`src/rtl/vmem_pkg.sv`:
```
// Shared constants and owner encoding for the video-memory arbiter.
package vmem_pkg;

   localparam int unsigned VMEM_AW         = 14;
   localparam int unsigned VMEM_DW         = 12;
   localparam int unsigned VMEM_FAIR_LIMIT = 64;
   localparam int unsigned VMEM_CNT_W      = 7;

   // Who owns the RAM read data arriving in the following cycle.
   typedef enum logic [1:0] {
      OWN_NONE   = 2'd0,
      OWN_VID    = 2'd1,
      OWN_CPU_RD = 2'd2
   } own_t;

endpackage

```
`src/rtl/vmem_fair_counter.sv`:
```
// Counts consecutive denied CPU cycles and raises a one-cycle force once the
// configured limit is reached; a limit of 0 never forces.
module vmem_fair_counter
   import vmem_pkg::*;
#(
   parameter int unsigned CNT_W      = VMEM_CNT_W,
   parameter int unsigned FAIR_LIMIT = VMEM_FAIR_LIMIT
) (
   input  logic clk,
   input  logic rst,
   input  logic cpu_req,
   input  logic grant_cpu,
   output logic force_cpu
);

   localparam logic [CNT_W-1:0] LIMIT    = CNT_W'(FAIR_LIMIT);
   localparam bit               FORCE_EN = (FAIR_LIMIT != 0);

   logic [CNT_W-1:0] wait_cnt;

   // Saturates instead of wrapping so a disabled limit cannot alias to a force.
   always_ff @(posedge clk or posedge rst) begin
      if (rst) begin
         wait_cnt <= '0;
      end else if (!cpu_req || grant_cpu) begin
         wait_cnt <= '0;
      end else if (wait_cnt != '1) begin
         wait_cnt <= wait_cnt + 1'b1;
      end
   end

   always_comb begin
      force_cpu = FORCE_EN && (wait_cnt >= LIMIT);
   end

endmodule

```
`src/rtl/vmem_arbiter.sv`:
```
// Single-port video RAM arbiter: video has priority, the CPU takes idle cycles
// and a forced slot after a bounded wait; reads return one cycle after grant.
module vmem_arbiter
   import vmem_pkg::*;
#(
   parameter int unsigned AW         = VMEM_AW,
   parameter int unsigned DW         = VMEM_DW,
   parameter int unsigned FAIR_LIMIT = VMEM_FAIR_LIMIT,
   parameter int unsigned CNT_W      = VMEM_CNT_W
) (
   input  logic          clk,
   input  logic          rst,
   input  logic          video_req,
   input  logic [AW-1:0] video_addr,
   output logic [DW-1:0] video_rdata,
   output logic          video_rvalid,
   output logic          video_miss,
   input  logic          cpu_req,
   input  logic          cpu_we,
   input  logic [AW-1:0] cpu_addr,
   input  logic [DW-1:0] cpu_wdata,
   output logic          cpu_ack,
   output logic [DW-1:0] cpu_rdata,
   output logic          cpu_rvalid,
   output logic [AW-1:0] mem_addr,
   output logic [DW-1:0] mem_wdata,
   output logic          mem_we,
   input  logic [DW-1:0] mem_q
);

   logic          grant_cpu;
   logic          grant_vid;
   logic          force_cpu;
   own_t          own;
   own_t          own_next;
   logic [DW-1:0] vid_hold;
   logic [DW-1:0] cpu_hold;

   vmem_fair_counter #(
      .CNT_W      (CNT_W),
      .FAIR_LIMIT (FAIR_LIMIT)
   ) u_fair (
      .clk       (clk),
      .rst       (rst),
      .cpu_req   (cpu_req),
      .grant_cpu (grant_cpu),
      .force_cpu (force_cpu)
   );

   // Grants are masked by rst so the RAM never sees a write while in reset.
   always_comb begin
      grant_cpu = !rst && cpu_req && (!video_req || force_cpu);
      grant_vid = !rst && video_req && !grant_cpu;
      cpu_ack   = grant_cpu;
      mem_addr  = '0;
      mem_wdata = '0;
      mem_we    = 1'b0;
      own_next  = OWN_NONE;
      if (grant_cpu) begin
         mem_addr  = cpu_addr;
         mem_wdata = cpu_wdata;
         mem_we    = cpu_we;
         own_next  = cpu_we ? OWN_NONE : OWN_CPU_RD;
      end else if (grant_vid) begin
         mem_addr = video_addr;
         own_next = OWN_VID;
      end
   end

   always_ff @(posedge clk or posedge rst) begin
      if (rst) begin
         own        <= OWN_NONE;
         video_miss <= 1'b0;
         vid_hold   <= '0;
         cpu_hold   <= '0;
      end else begin
         own        <= own_next;
         video_miss <= video_req && grant_cpu;
         if (own == OWN_VID) begin
            vid_hold <= mem_q;
         end
         if (own == OWN_CPU_RD) begin
            cpu_hold <= mem_q;
         end
      end
   end

   // Read data passes mem_q straight through in its valid cycle, else holds.
   always_comb begin
      video_rvalid = (own == OWN_VID);
      cpu_rvalid   = (own == OWN_CPU_RD);
      video_rdata  = video_rvalid ? mem_q : vid_hold;
      cpu_rdata    = cpu_rvalid ? mem_q : cpu_hold;
   end

endmodule

```
`config.mk`:
```
export PLATFORM = asap7
export DESIGN_NAME = vmem_arbiter
export DESIGN_NICKNAME = d
export VERILOG_FILES = /design/src/rtl/vmem_pkg.sv /design/src/rtl/vmem_fair_counter.sv /design/src/rtl/vmem_arbiter.sv
export SDC_FILE = /design/constraint.sdc
export NUM_CORES = 1
export LEC_CHECK = 0
export ABC_AREA = 1
export BUFFER_PORTS_ARGS = -buffer_cell BUFx4_ASAP7_75t_R
export CORE_AREA = 1 1 12.1 12.3
export CORNER = BC
export DETAILED_ROUTE_END_ITERATION = 7
export DIE_AREA = 0 0 13.1 13.3
export SYNTH_ARGS = -nofsm -noshare
export SYNTH_HDL_FRONTEND = slang
export SYNTH_SLANG_ARGS = --single-unit
export TNS_END_PERCENT = 20
```
`constraint.sdc`:
```
# times in ps, capacitances in fF
create_clock -name clk -period 140 [get_ports clk]
set_input_delay 28 -clock clk [delete_from_list [all_inputs] [get_ports clk]]
set_output_delay 28 -clock clk [all_outputs]
set_load 0.5 [all_outputs]
```
# [After elaboration in Yosys (flattened, before gate mapping)]
# Cells that the tools add are included.
[op_classes] n_mux=11 mul=0 n_lt_le_gt_ge=1 reduce_logical=12 eq_ne=3 addsub=1 n_bitwise=0 shift=0 div_mod_pow=0
[op_table] op="$mux 12" n=3
[op_table] op="$mux 14" n=2
[op_table] op="$mux 7" n=2
[op_table] op="$add 7x1->7 const B" n=1
[op_table] op="$ge 7x7->1 const B" n=1
[op_table] op="$ne 7x7->1 const B" n=1
[op_table] op="$logic_and 1x1->1" n=5
[op_table] op="$logic_not 1->1" n=4
[op_table] op="$mux 2" n=2
[op_table] op="$eq 2x1->1 const B" n=1
[op_table] op="$eq 2x2->1 const B" n=1
[op_table] op="$logic_or 1x1->1" n=2
[op_table] op="$mux 1" n=2
[op_table] op="$reduce_bool 2->1" n=1
[totals] ff_bits=34 latchBits=0 ram_bits=0 input_bits=57 output_inout_bits=55 memories=0 word_cells=33 rom_bits=0

# [Depth between registers and ports, before layout]
# Gate-level depths: netlist of run 1.
[depth] depth_word=7 ltp_mapped=6 mapped_depth_nobuf=5

# [By module]
# A second synthesis of run 1 with hierarchy kept.
[hier_totals] hier_cells=196 hier_area_um2=29.116
[by_module_without_submodules] module="vmem_arbiter" seq_area_each_um2=10.235 instances=1 cells_per_inst=160 area_per_inst_um2=23.095
[by_module_without_submodules] module="vmem_fair_counter" seq_area_each_um2=2.654 instances=1 cells_per_inst=36 area_per_inst_um2=6.022

# [Least setup slack after synthesis of run 1]
# No wires, ideal clock.
[synth_path] path_kind="register to output" startpoint="reg u_fair.wait_cnt[6]" endpoint="out mem_addr[10]" path_stages_with_launch=6 arrival_time_ps=124.5 required_ps=112.0 path_buffers=2 path_slack_ps=-12.5 cell_sequence="DFFASRHQNx1 NAND2x2 AO21x1 BUFx6f BUFx12f OAI22x1"
[synth_between] elab_chain_cells=7
[synth_lines] element="start, declared" line="vmem_fair_counter.sv:19" rtl="logic [CNT_W-1:0] wait_cnt;"
[synth_lines] element="start signal, assigned" line="vmem_fair_counter.sv:28" rtl="wait_cnt <= wait_cnt + 1'b1;"
[synth_lines] element="$ge 7x7->1 *" line="vmem_fair_counter.sv:33" rtl="force_cpu = FORCE_EN && (wait_cnt >= LIMIT);"
[synth_lines] element="$logic_or 1x1->1 *" line="vmem_arbiter.sv:52" rtl="grant_cpu = !rst && cpu_req && (!video_req || force_cpu);"
[synth_lines] element="$logic_and 1x1->1 *" line="vmem_arbiter.sv:52"
[synth_lines] element="$logic_not 1->1" line="vmem_arbiter.sv:53" rtl="grant_vid = !rst && video_req && !grant_cpu;"
[synth_lines] element="$logic_and 1x1->1" line="vmem_arbiter.sv:53"
[synth_lines] element="$mux 14" line="vmem_arbiter.sv:64" rtl="end else if (grant_vid) begin"
[synth_lines] element="$mux 14 *" line="vmem_arbiter.sv:59" rtl="if (grant_cpu) begin"
[synth_lines] element="end, declared" line="vmem_arbiter.sv:25" rtl="output logic [AW-1:0] mem_addr,"
# Every way passes the cells marked *; elsewhere a longest branch is shown, timed or not.

# [Worst setup path after layout of run 1]
[layout_path] startpoint="reg own[1]" endpoint="out cpu_rdata[9]"
[layout_between] elab_chain_cells=2
[layout_lines] element="start, declared" line="vmem_arbiter.sv:34" rtl="own_t own;"
[layout_lines] element="start signal, assigned" line="vmem_arbiter.sv:77" rtl="own <= own_next;"
[layout_lines] element="$eq 2x2->1" line="vmem_arbiter.sv:91" rtl="cpu_rvalid = (own == OWN_CPU_RD);"
[layout_lines] element="$mux 12"
[layout_lines] element="end, declared" line="vmem_arbiter.sv:23" rtl="output logic [DW-1:0] cpu_rdata,"
# No other way between the ends.

==> results of run 1 <==
-- critical path, cell delays in order (launching register included) --
cell	delay, ps
DFFASRHQNx1	54
NOR2x2	19
BUFx6f	19
NOR2x1	8
AO21x1	20
BUFx4f	14
-- registers in the layout, summed over array words and instances (netlist names) --
name	cells
cpu_hold	12
vid_hold	12
u_fair.wait_cnt	7
own	2
video_miss	1
-- power by group through the flow --
stage / clock (mW) / sequential (mW) / combinational (mW)
2_1_floorplan: 0 / 0.371 / 0.165
3_3_place_gp: 0 / 0.372 / 0.404
3_5_place_dp: 0 / 0.372 / 0.407
4_1_cts: 0.298 / 0.365 / 0.428
5_1_grt: 0.308 / 0.368 / 0.474
6_report: 0.292 / 0.365 / 0.453
-- synthesized netlist by cell type --
cell         instances
AND3x1              14
BUFx6f               2
AND2x4               1
INVx1               36
INVx2                4
XNOR2x2              2
OA21x2               1
NOR2x1              28
BUFx2                4
INVx4                1
AOI21x1              5
OAI21x1              2
BUFx12f              1
NAND2x1              5
NAND3x1              1
AO21x1              26
TIEHIx1              1
BUFx3                3
XOR2x2               1
DFFASRHQNx1         34
NAND2x2              4
NOR3x1               1
NOR2x2               3
OAI22x1             14
OR2x2                1
-- cell families after synthesis --
kind of cell,Yosys count
DFF,34
xor gates and xnor gates,3
AOI/OAI and AO/OA,48
buffers and inverters,51
and+or+nand+nor,58
other,1
-- stage by stage --
step / setup TNS, ps / power, mW / hold WS [ps]
after floorplan: -161.2 / 0.5362 / 23.75
after global placement: -943.5 / 0.7758 / 42.28
after detailed placement: -986.4 / 0.7789 / 42.67
after CTS: -3230 / 1.091 / 4.282
after global routing: -3662 / 1.150 / 3.826
final: -3229 / 1.110 / 5.431
-- layout make-up --
type | instances | area (um^2)
Clock buffer | 8 | 0.9914
Fill cell | 615 | 74.33
Inverter | 41 | 1.895
Timing Repair Buffer | 159 | 16.87
Sequential cell | 34 | 12.89
Multi-Input combinational cell | 110 | 11.69
Tap cell | 82 | 2.391
Tie cell | 34 | 1.487
-- worst max path at each step --
stage,from,endpoint,depth (start not counted)
global placement,own[0],video_rdata[6],5
CTS,own[0],cpu_rdata[2],5
detailed placement,own[0],video_rdata[10],5
floorplan,u_fair.wait_cnt[6],mem_addr[10],5
global route,own[1],cpu_rdata[7],5
finish,own[1],cpu_rdata[9],5
-- routing by layer --
| metal | wire, um | up-vias | GRT usage |
|---|---|---|---|
| M6 | 0 | 0 | 0 |
| M2 | 247 | 1222 | 0.1003 |
| M7 | 0 | - | 0 |
| M4 | 97 | 58 | 0.03340 |
| M1 | - | 957 | - |
| M3 | 323 | 163 | 0.09564 |
| M5 | 48 | 0 | 0.01680 |
-- timing repair --
action,4_1_cts,5_1_grt
endpoints found under the hold margin,1,0
hold buffers,1,0
resized for setup,55,14
setup buffers,2,7
pin swaps,31,16
gates cloned,4,1
setup endpoints to repair,64,76
==> flow_metrics.py, run 1 <==
metrics = {
    "grt": {
        "gr-total-overflow": 0,
        "grt_pass1_vias": 2400,
        "grt_max_degree": 35,
        "grt_usage": 0.04976,
        "grt_first_pass_wirelength_um": 1119,
    },
    "yosys": {
        "synth_comb_area_leader": "simple AND/OR/NAND/NOR gates",
        "synth-compound-area-share": 0.1915,
        "yosysWarnings": 1,
        "yosys-top-cells-area": "DFFASRHQNx1 47%, NOR2x1 9.0%, AO21x1 8.3%, OAI22x1 7.5%, INVx1 5.8%",
        "synth-simple-area-share": 0.2080,
        "synth_cells": 195,
        "syn_area_um2": 27.34,
        "synth_top_area_share": 0.4715,
        "synth_cell_types": 25,
        "synth_area_leader_cell": "DFFASRHQNx1",
        "synth_xor_area_frac": 0.01760,
        "synth_seq_area_share": 0.4715,
        "syn_area_per_cell_um2": 0.1402,
        "ys_ff_latch": 34,
        "synthAdderAreaFrac": 0,
    },
    "sta": {
        "layout_setup_ws_ps": -64.46,
        "clock.fmax_ghz": 4.891,
        "slew_violations": 0,
        "post-route-min-period_ps": 204.5,
        "slew_headroom": 0.7287,
        "rsz0062_at_grt": "yes",
        "clock_skew_ps": 2.338,
        "final_hold_viol_count": 0,
        "worst_slew_pin_slew_ps": 86.81,
        "post-route-period-util": 1.460,
        "finalSetupViolations": 69,
    },
    "final_layout": {
        "fin_area_um2": 48.22,
        "final_util": 0.3935,
        "syn_to_final_growth_pct": 76.38,
        "num_antenna_cells": 0,
        "final_cell_count_no_fill": 468,
        "final_common_cell": "BUFx4",
        "fin_nets": 442,
        "drive_gt1_frac": 0.4948,
        "final_cell_mix": "67 x BUFx4, 49 x BUFx4f, 36 x INVx1, 36 x BUFx3",
    },
    "worst_setup_path": {
        "path_max_fanout": 8,
        "r2r_cells": 8,
        "critical_path_class": "flip-flop to primary output",
        "rr_endpoint": "cpu_hold[4]",
        "end_kind": "primary output",
        "r2r-start": "own[0]",
        "required_ps": 112,
        "crit_arrival_ps": 176,
        "cp-start-kind": "flip-flop",
        "rrSetupSlack_ps": -26,
    },
    "run_status": {
        "status": "finished with violations",
        "violations": "negative setup slack",
    },
    "place": {
        "port_buffers": 111,
        "dp_hpwl_um": 566.4,
        "place_area_um2": 44.66,
        "gp_congestion": 0.5586,
        "place_ws_ps": -24.94,
        "dp.cells": 445,
    },
    "route": {
        "drc": 0,
        "wl_um": 717,
        "wire_per_inst_um": 1.532,
        "antenna_left": 0,
        "drtIter0Drc": 21,
        "drtPass1Iterations": 2,
        "vias_per_cell": 5.128,
        "vias": 2400,
    },
    "floorplan": {
        "die_h_um": 13.30,
        "core-area_um2": 122.5,
        "rows": 41,
        "die_area_um2": 174.2,
        "die_width_um": 13.10,
        "num_io_pins": 112,
        "initial_core_util": 0.2231,
    },
    "cts": {
        "cts_sinks": 34,
        "cts-root-buf": "BUFx4",
        "cts_tree": "built",
        "clk_pin_slew_ps": 15,
        "clk_latency_ps": 41,
        "clock_tree.buffer_depth": 2,
        "htree_levels": 2,
        "numCtsBuffers": 5,
    },
    "power": {
        "p_sw_frac": 0.2727,
        "comb_power_share": 0.408,
        "peakVddDrop_mv": 8.923,
        "power_density_nw_per_um2": 23030,
        "seqPwrFrac": 0.329,
        "leakage_nw": 27.16,
        "switching_power_mw": 0.3028,
        "p_clk_frac": 0.263,
        "p_int_mw": 0.8075,
    },
    "worst_hold_path": {
        "min_to": "video_miss",
        "holdPathStages": 2,
        "hold_class": "input port to flip-flop",
        "min_from": "video_req",
    },
    "flow_run": {
        "maxCapViolCount": 0,
    },
}
Power figures use the tool's default switching activity.
==> run 2, diff against run 1 <==
--- a/config.mk
+++ b/config.mk
@@ -11,6 +11,7 @@
 export CORNER = BC
 export DETAILED_ROUTE_END_ITERATION = 7
 export DIE_AREA = 0 0 13.1 13.3
+export SKIP_LAST_GASP = 1
 export SYNTH_ARGS = -nofsm -noshare
 export SYNTH_HDL_FRONTEND = slang
 export SYNTH_SLANG_ARGS = --single-unit
==> run 2 against run 1 <==
Against the previous run:
- the flow still finishes with violations (negative setup slack)
- maximum frequency down 0.49%
- global-route usage is essentially flat
- register-to-register slack better by 2 ps
- die area did not move
- clock power about the same
- combinational power is 3% lower
- count of clock-buffer cells in the layout is the same
- critical path depth unchanged
- design area decreased by 1.3%
- core utilization down 0.52 points
- worst hold slack got worse by 0.066 ps
- non-clock buffer count is 1 lower
- critical endpoint is now cpu_rdata[1]
==> flow_metrics.py, run 2 (synthesized netlist as in run 1, its figures left out) <==
metrics = {
    "place": {
        "place_area_um2": 44.66,
        "dp_hpwl_um": 566.4,
        "gp_congestion": 0.5586,
        "port_buffers": 111,
        "dp.cells": 445,
    },
    "final_layout": {
        "num_antenna_cells": 0,
        "fin_nets": 441,
        "top_regs": "cpu_hold (12), vid_hold (12), u_fair.wait_cnt (7)",
        "drive_gt1_frac": 0.4909,
        "fill_cells": 609,
        "syn_to_final_growth_pct": 74.03,
        "final_cell_mix": "97 x BUFx4, 37 x BUFx3, 36 x INVx1",
        "final_common_cell": "BUFx4",
        "final_cell_count_no_fill": 467,
        "fin_area_um2": 47.57,
    },
    "worst_setup_path": {
        "crit_start": "own[1]",
        "cp_num_buf_inv": 2,
        "required_ps": 112,
        "cp_slowest_stage_delay_ps": 54,
        "cp-start-kind": "flip-flop",
        "rrSetupSlack_ps": -24,
        "crit_end": "cpu_rdata[1]",
        "end_kind": "primary output",
        "r2r-start": "own[0]",
        "critical_path_class": "flip-flop to primary output",
        "path_max_fanout": 4,
        "crit_family": "flip-flops",
        "cp_cell_sequence": "NOR2x2, BUFx4f, NOR2x1, AO21x1, BUFx4",
        "rr_endpoint": "cpu_hold[4]",
        "r2r_cells": 8,
        "crit_cells": 5,
        "cpMaxStageDelayCell": "DFFASRHQNx1",
        "crit_arrival_ps": 177,
    },
    "route": {
        "wl_um": 708,
        "vias_per_cell": 5.163,
        "drtIter0Drc": 23,
        "route.m3.wl_um": 318,
        "drtPass1Iterations": 2,
        "antenna_left": 0,
        "topRoutingLayerUsed": "M5",
        "drc": 0,
        "wl_m2_um": 240,
        "wire_per_inst_um": 1.516,
        "vias": 2411,
        "dr_wl_m4_um": 102,
    },
    "run_status": {
        "violations": "negative setup slack",
        "status": "finished with violations",
    },
    "cts": {
        "cts_sinks": 34,
        "htree_levels": 2,
        "cts_tree": "built",
        "clk_pin_slew_ps": 15,
        "clock_tree.buffer_depth": 2,
        "clk_latency_ps": 41,
        "cts-root-buf": "BUFx4",
        "numCtsBuffers": 5,
    },
    "grt": {
        "gr-total-overflow": 0,
        "grt_max_degree": 35,
        "grt_usage": 0.04972,
        "grt_pass1_vias": 2383,
        "grt_first_pass_wirelength_um": 1114,
    },
    "floorplan": {
        "initial_core_util": 0.2231,
        "num_io_pins": 112,
        "die_area_um2": 174.2,
        "die_h_um": 13.30,
        "die_width_um": 13.10,
        "rows": 41,
        "core-area_um2": 122.5,
    },
    "sta": {
        "clock_skew_ps": 2.300,
        "finalSetupViolations": 70,
        "worst_slew_pin_slew_ps": 86.39,
        "layout_setup_ws_ps": -65.46,
        "post-route-min-period_ps": 205.5,
        "final_hold_viol_count": 0,
        "clock.fmax_ghz": 4.867,
        "slew_violations": 0,
        "post-route-period-util": 1.468,
        "slew_headroom": 0.7300,
        "rsz0062_at_grt": "yes",
    },
    "power": {
        "power_density_nw_per_um2": 23060,
        "finalPower_mw": 1.097,
        "leakage_nw": 26.31,
        "peakVddDrop_mv": 8.846,
    },
    "worst_hold_path": {
        "min_from": "video_req",
        "hold_class": "input port to flip-flop",
    },
    "flow_run": {
        "maxCapViolCount": 0,
    },
}
run 2: layout make-up:
type / count / area, um^2 / area share
repair buffers: 158 / 16.20 / 0.3405
tie cells: 34 / 1.487 / 0.03126
inverters: 41 / 1.895 / 0.03984
flip-flops and latches: 34 / 12.89 / 0.2709
multi-input cells: 110 / 11.72 / 0.2464
well taps: 82 / 2.391 / 0.05026
clock buffers: 8 / 0.9914 / 0.02084
run 2: worst min path at each step:
stage	endpoint	slack [ps]	cells after the start
2_1_floorplan	own[1]	24	1
3_3_place_gp	own[1]	42	2
3_5_place_dp	own[1]	43	2
4_1_cts	video_miss	4	2
5_1_grt	video_miss	4	2
6_report	video_miss	5	2
run 2: power by group:
part	leakage (nW)	total (mW)	switching [mW]	internal, mW
combinational	21.8	0.439	0.152	0.286
clock	0.805	0.292	0.118	0.174
sequential	3.74	0.367	0.0261	0.340
run 2: what timing repair did:
| action | CTS | global route |
|---|---|---|
| resized for setup | 14 | 19 |
| setup endpoints to repair | 64 | 76 |
| hold endpoints to repair | 1 | 0 |
| setup buffers | 2 | 6 |
| hold buffers | 1 | 0 |
| cloned | 4 | 1 |
| pin swaps | 4 | 10 |
run 2: metrics by stage:
stage	TNS [ps]	utilization	hold slack, ps	worst slack, ps
3_5_place_dp	-986.4	0.3644	42.67	-24.94
2_1_floorplan	-161.2	-	23.75	-10.28
3_3_place_gp	-943.5	0.3644	42.28	-22.40
5_1_grt	-3895	0.3882	3.826	-73.15
6_report	-3394	0.3882	5.365	-65.46
4_1_cts	-3449	0.3803	4.282	-66.75
run 2: worst register-to-register path, stage delays in order, from the launching register on:
cell and delay, ps:
DFFASRHQNx1 43, INVx2 14, NOR2x2 16, BUFx6f 19
NOR2x1 8, AO21x1 15, BUFx3 14, BUFx3 11
BUFx3 11
run 2: layer usage:
metal	up-vias	GRT usage
M7	-	0
M6	0	0
M5	0	0.01633
M4	60	0.03456
M3	171	0.09495
M2	1225	0.1003
M1	955	-
==> run 3, diff against run 2 <==
--- a/config.mk
+++ b/config.mk
@@ -7,10 +7,10 @@
 export LEC_CHECK = 0
 export ABC_AREA = 1
 export BUFFER_PORTS_ARGS = -buffer_cell BUFx4_ASAP7_75t_R
-export CORE_AREA = 1 1 12.1 12.3
+export CORE_AREA = 1 1 12.6 11.7
 export CORNER = BC
 export DETAILED_ROUTE_END_ITERATION = 7
-export DIE_AREA = 0 0 13.1 13.3
+export DIE_AREA = 0 0 13.6 12.7
 export SKIP_LAST_GASP = 1
 export SYNTH_ARGS = -nofsm -noshare
 export SYNTH_HDL_FRONTEND = slang
==> run 3 against run 2 <==
Against the previous run:
- setup slack worse by 0.99 ps
- die area is 0.87% lower
- the flow still finishes with violations (negative setup slack)
- core utilization is 1.0 points lower
- count of clock-buffer cells in the layout is 2 lower
- clock power is 22% lower
- sequential share of layout area is 0.93 points higher
- largest cell class unchanged
- via count is 1.4% lower
==> flow_metrics.py, run 3 (synthesized netlist as in run 1, its figures left out) <==
metrics = {
    "run_status": {
        "status": "finished with violations",
        "violations": "negative setup slack",
    },
    "floorplan": {
        "rows": 39,
        "die_width_um": 13.60,
        "initial_core_util": 0.2247,
        "core-area_um2": 121.7,
        "num_io_pins": 112,
        "die_area_um2": 172.7,
        "die_h_um": 12.70,
    },
    "final_layout": {
        "drive_gt1_frac": 0.4651,
        "top_regs": "cpu_hold (12), vid_hold (12), u_fair.wait_cnt (7)",
        "fin_nets": 430,
        "syn_to_final_growth_pct": 68.27,
        "final_util": 0.3780,
        "final_cell_mix": "103 x BUFx4, 36 x INVx1, 34 x DFFASRHQNx1, 34 x TIEHIx1",
        "final_common_cell": "BUFx4",
        "num_antenna_cells": 0,
    },
    "grt": {
        "grt_first_pass_wirelength_um": 1053,
        "gr-total-overflow": 0,
        "grt_usage": 0.04690,
        "grt_max_degree": 35,
        "grt_pass1_vias": 2328,
    },
    "sta": {
        "slew_headroom": 0.7603,
        "final_hold_viol_count": 0,
        "hold-worst-slack_ps": 5.965,
        "finalSetupViolations": 68,
        "worst_slew_pin_slew_ps": 76.69,
        "layout_setup_ws_ps": -66.45,
        "rsz0062_at_grt": "yes",
        "post-route-period-util": 1.475,
        "tns_ps": -3369,
        "slew_violations": 0,
        "post-route-min-period_ps": 206.4,
        "clock_skew_ps": 2.532,
        "clock.fmax_ghz": 4.844,
    },
    "route": {
        "wl_um": 672,
        "antenna_left": 0,
        "vias_per_cell": 5.282,
        "wire_per_inst_um": 1.493,
        "vias": 2377,
        "drtIter0Drc": 47,
        "drc": 0,
        "drtPass1Iterations": 2,
    },
    "worst_hold_path": {
        "hold_class": "input port to flip-flop",
        "holdPathStages": 2,
        "min_to": "video_miss",
        "min_from": "video_req",
    },
    "power": {
        "switching_power_mw": 0.2769,
        "peakVddDrop_mv": 3.846,
        "p_sw_frac": 0.2779,
        "leakage_nw": 25.03,
        "p_clk_frac": 0.229,
        "comb_power_share": 0.405,
        "p_int_mw": 0.7195,
        "power_density_nw_per_um2": 21660,
        "seqPwrFrac": 0.366,
    },
    "cts": {
        "htree_levels": 2,
        "clock_tree.buffer_depth": 2,
        "clk_pin_slew_ps": 15,
        "numCtsBuffers": 5,
        "cts_tree": "built",
        "cts-root-buf": "BUFx4",
        "clk_latency_ps": 40,
        "cts_sinks": 34,
    },
    "worst_setup_path": {
        "rr_endpoint": "cpu_hold[11]",
        "rrSetupSlack_ps": -4,
        "required_ps": 112,
        "end_kind": "primary output",
        "path_max_fanout": 19,
        "crit_arrival_ps": 178,
        "r2r-start": "own[1]",
        "cp-start-kind": "flip-flop",
        "r2r_cells": 5,
        "critical_path_class": "flip-flop to primary output",
    },
    "place": {
        "gp_congestion": 0.5566,
        "port_buffers": 111,
        "dp_hpwl_um": 542.3,
    },
    "flow_run": {
        "maxCapViolCount": 0,
    },
}
[run 3: worst max-delay path: stages, from the launching register on]
cell and delay, ps:
DFFASRHQNx1 54, NOR2x2 15, BUFx12f 18, NOR2x1 9, AO21x1 18, BUFx4 19
[run 3: through the flow]
step / power [mW] / instance area, um^2 / instances / setup WS [ps]
floorplan: 0.5362 / 28.78 / 228 / -10.28
global placement: 0.7651 / 44.19 / 437 / -23.92
detailed placement: 0.7669 / 44.19 / 437 / -23.44
CTS: 1.003 / 45.56 / 447 / -65.76
global route: 1.034 / 46.00 / 450 / -72.76
finish: 0.9964 / 46.00 / 450 / -66.45
[run 3: worst max path at each step]
| stage | startpoint | end | cells past startpoint |
|---|---|---|---|
| 2_1_floorplan | u_fair.wait_cnt[6] | mem_addr[10] | 5 |
| 3_3_place_gp | u_fair.wait_cnt[6] | mem_addr[11] | 5 |
| 3_5_place_dp | u_fair.wait_cnt[6] | mem_addr[9] | 5 |
| 4_1_cts | u_fair.wait_cnt[6] | mem_addr[11] | 6 |
| 5_1_grt | u_fair.wait_cnt[6] | mem_addr[9] | 6 |
| 6_report | own[1] | cpu_rdata[11] | 5 |
[run 3: power groups by stage]
| stage | registers, mW | logic [mW] | clock network, mW |
|---|---|---|---|
| after floorplan | 0.371 | 0.165 | 0 |
| after global placement | 0.371 | 0.394 | 0 |
| after detailed placement | 0.372 | 0.395 | 0 |
| after CTS | 0.365 | 0.404 | 0.234 |
| after global routing | 0.366 | 0.422 | 0.246 |
| final | 0.364 | 0.403 | 0.228 |
[run 3: final cells by class]
cell class,instances,area [um^2]
clock buffers,6,0.6853
fillers,599,75.68
inverters,41,1.895
multi-input cells,110,11.59
flip-flops and latches,34,12.89
well taps,78,2.274
tie cells,34,1.487
repair buffers,147,15.18
[run 3: per-layer routing]
metal,GRT usage,up-vias,routed length (um)
M6,0,0,0
M2,0.09008,1221,229
M1,-,931,-
M5,0.02186,0,58
M4,0.03138,78,74
M7,0,-,0
M3,0.08917,147,310
[run 3: what timing repair did]
item / CTS / global route
setup buffers: 2 / 2
setup endpoints to repair: 61 / 71
gates resized for setup: 17 / 1
pin swaps: 14 / 3
hold buffers: 1 / 0
gates cloned: 1 / 1
hold endpoints to repair: 1 / 0
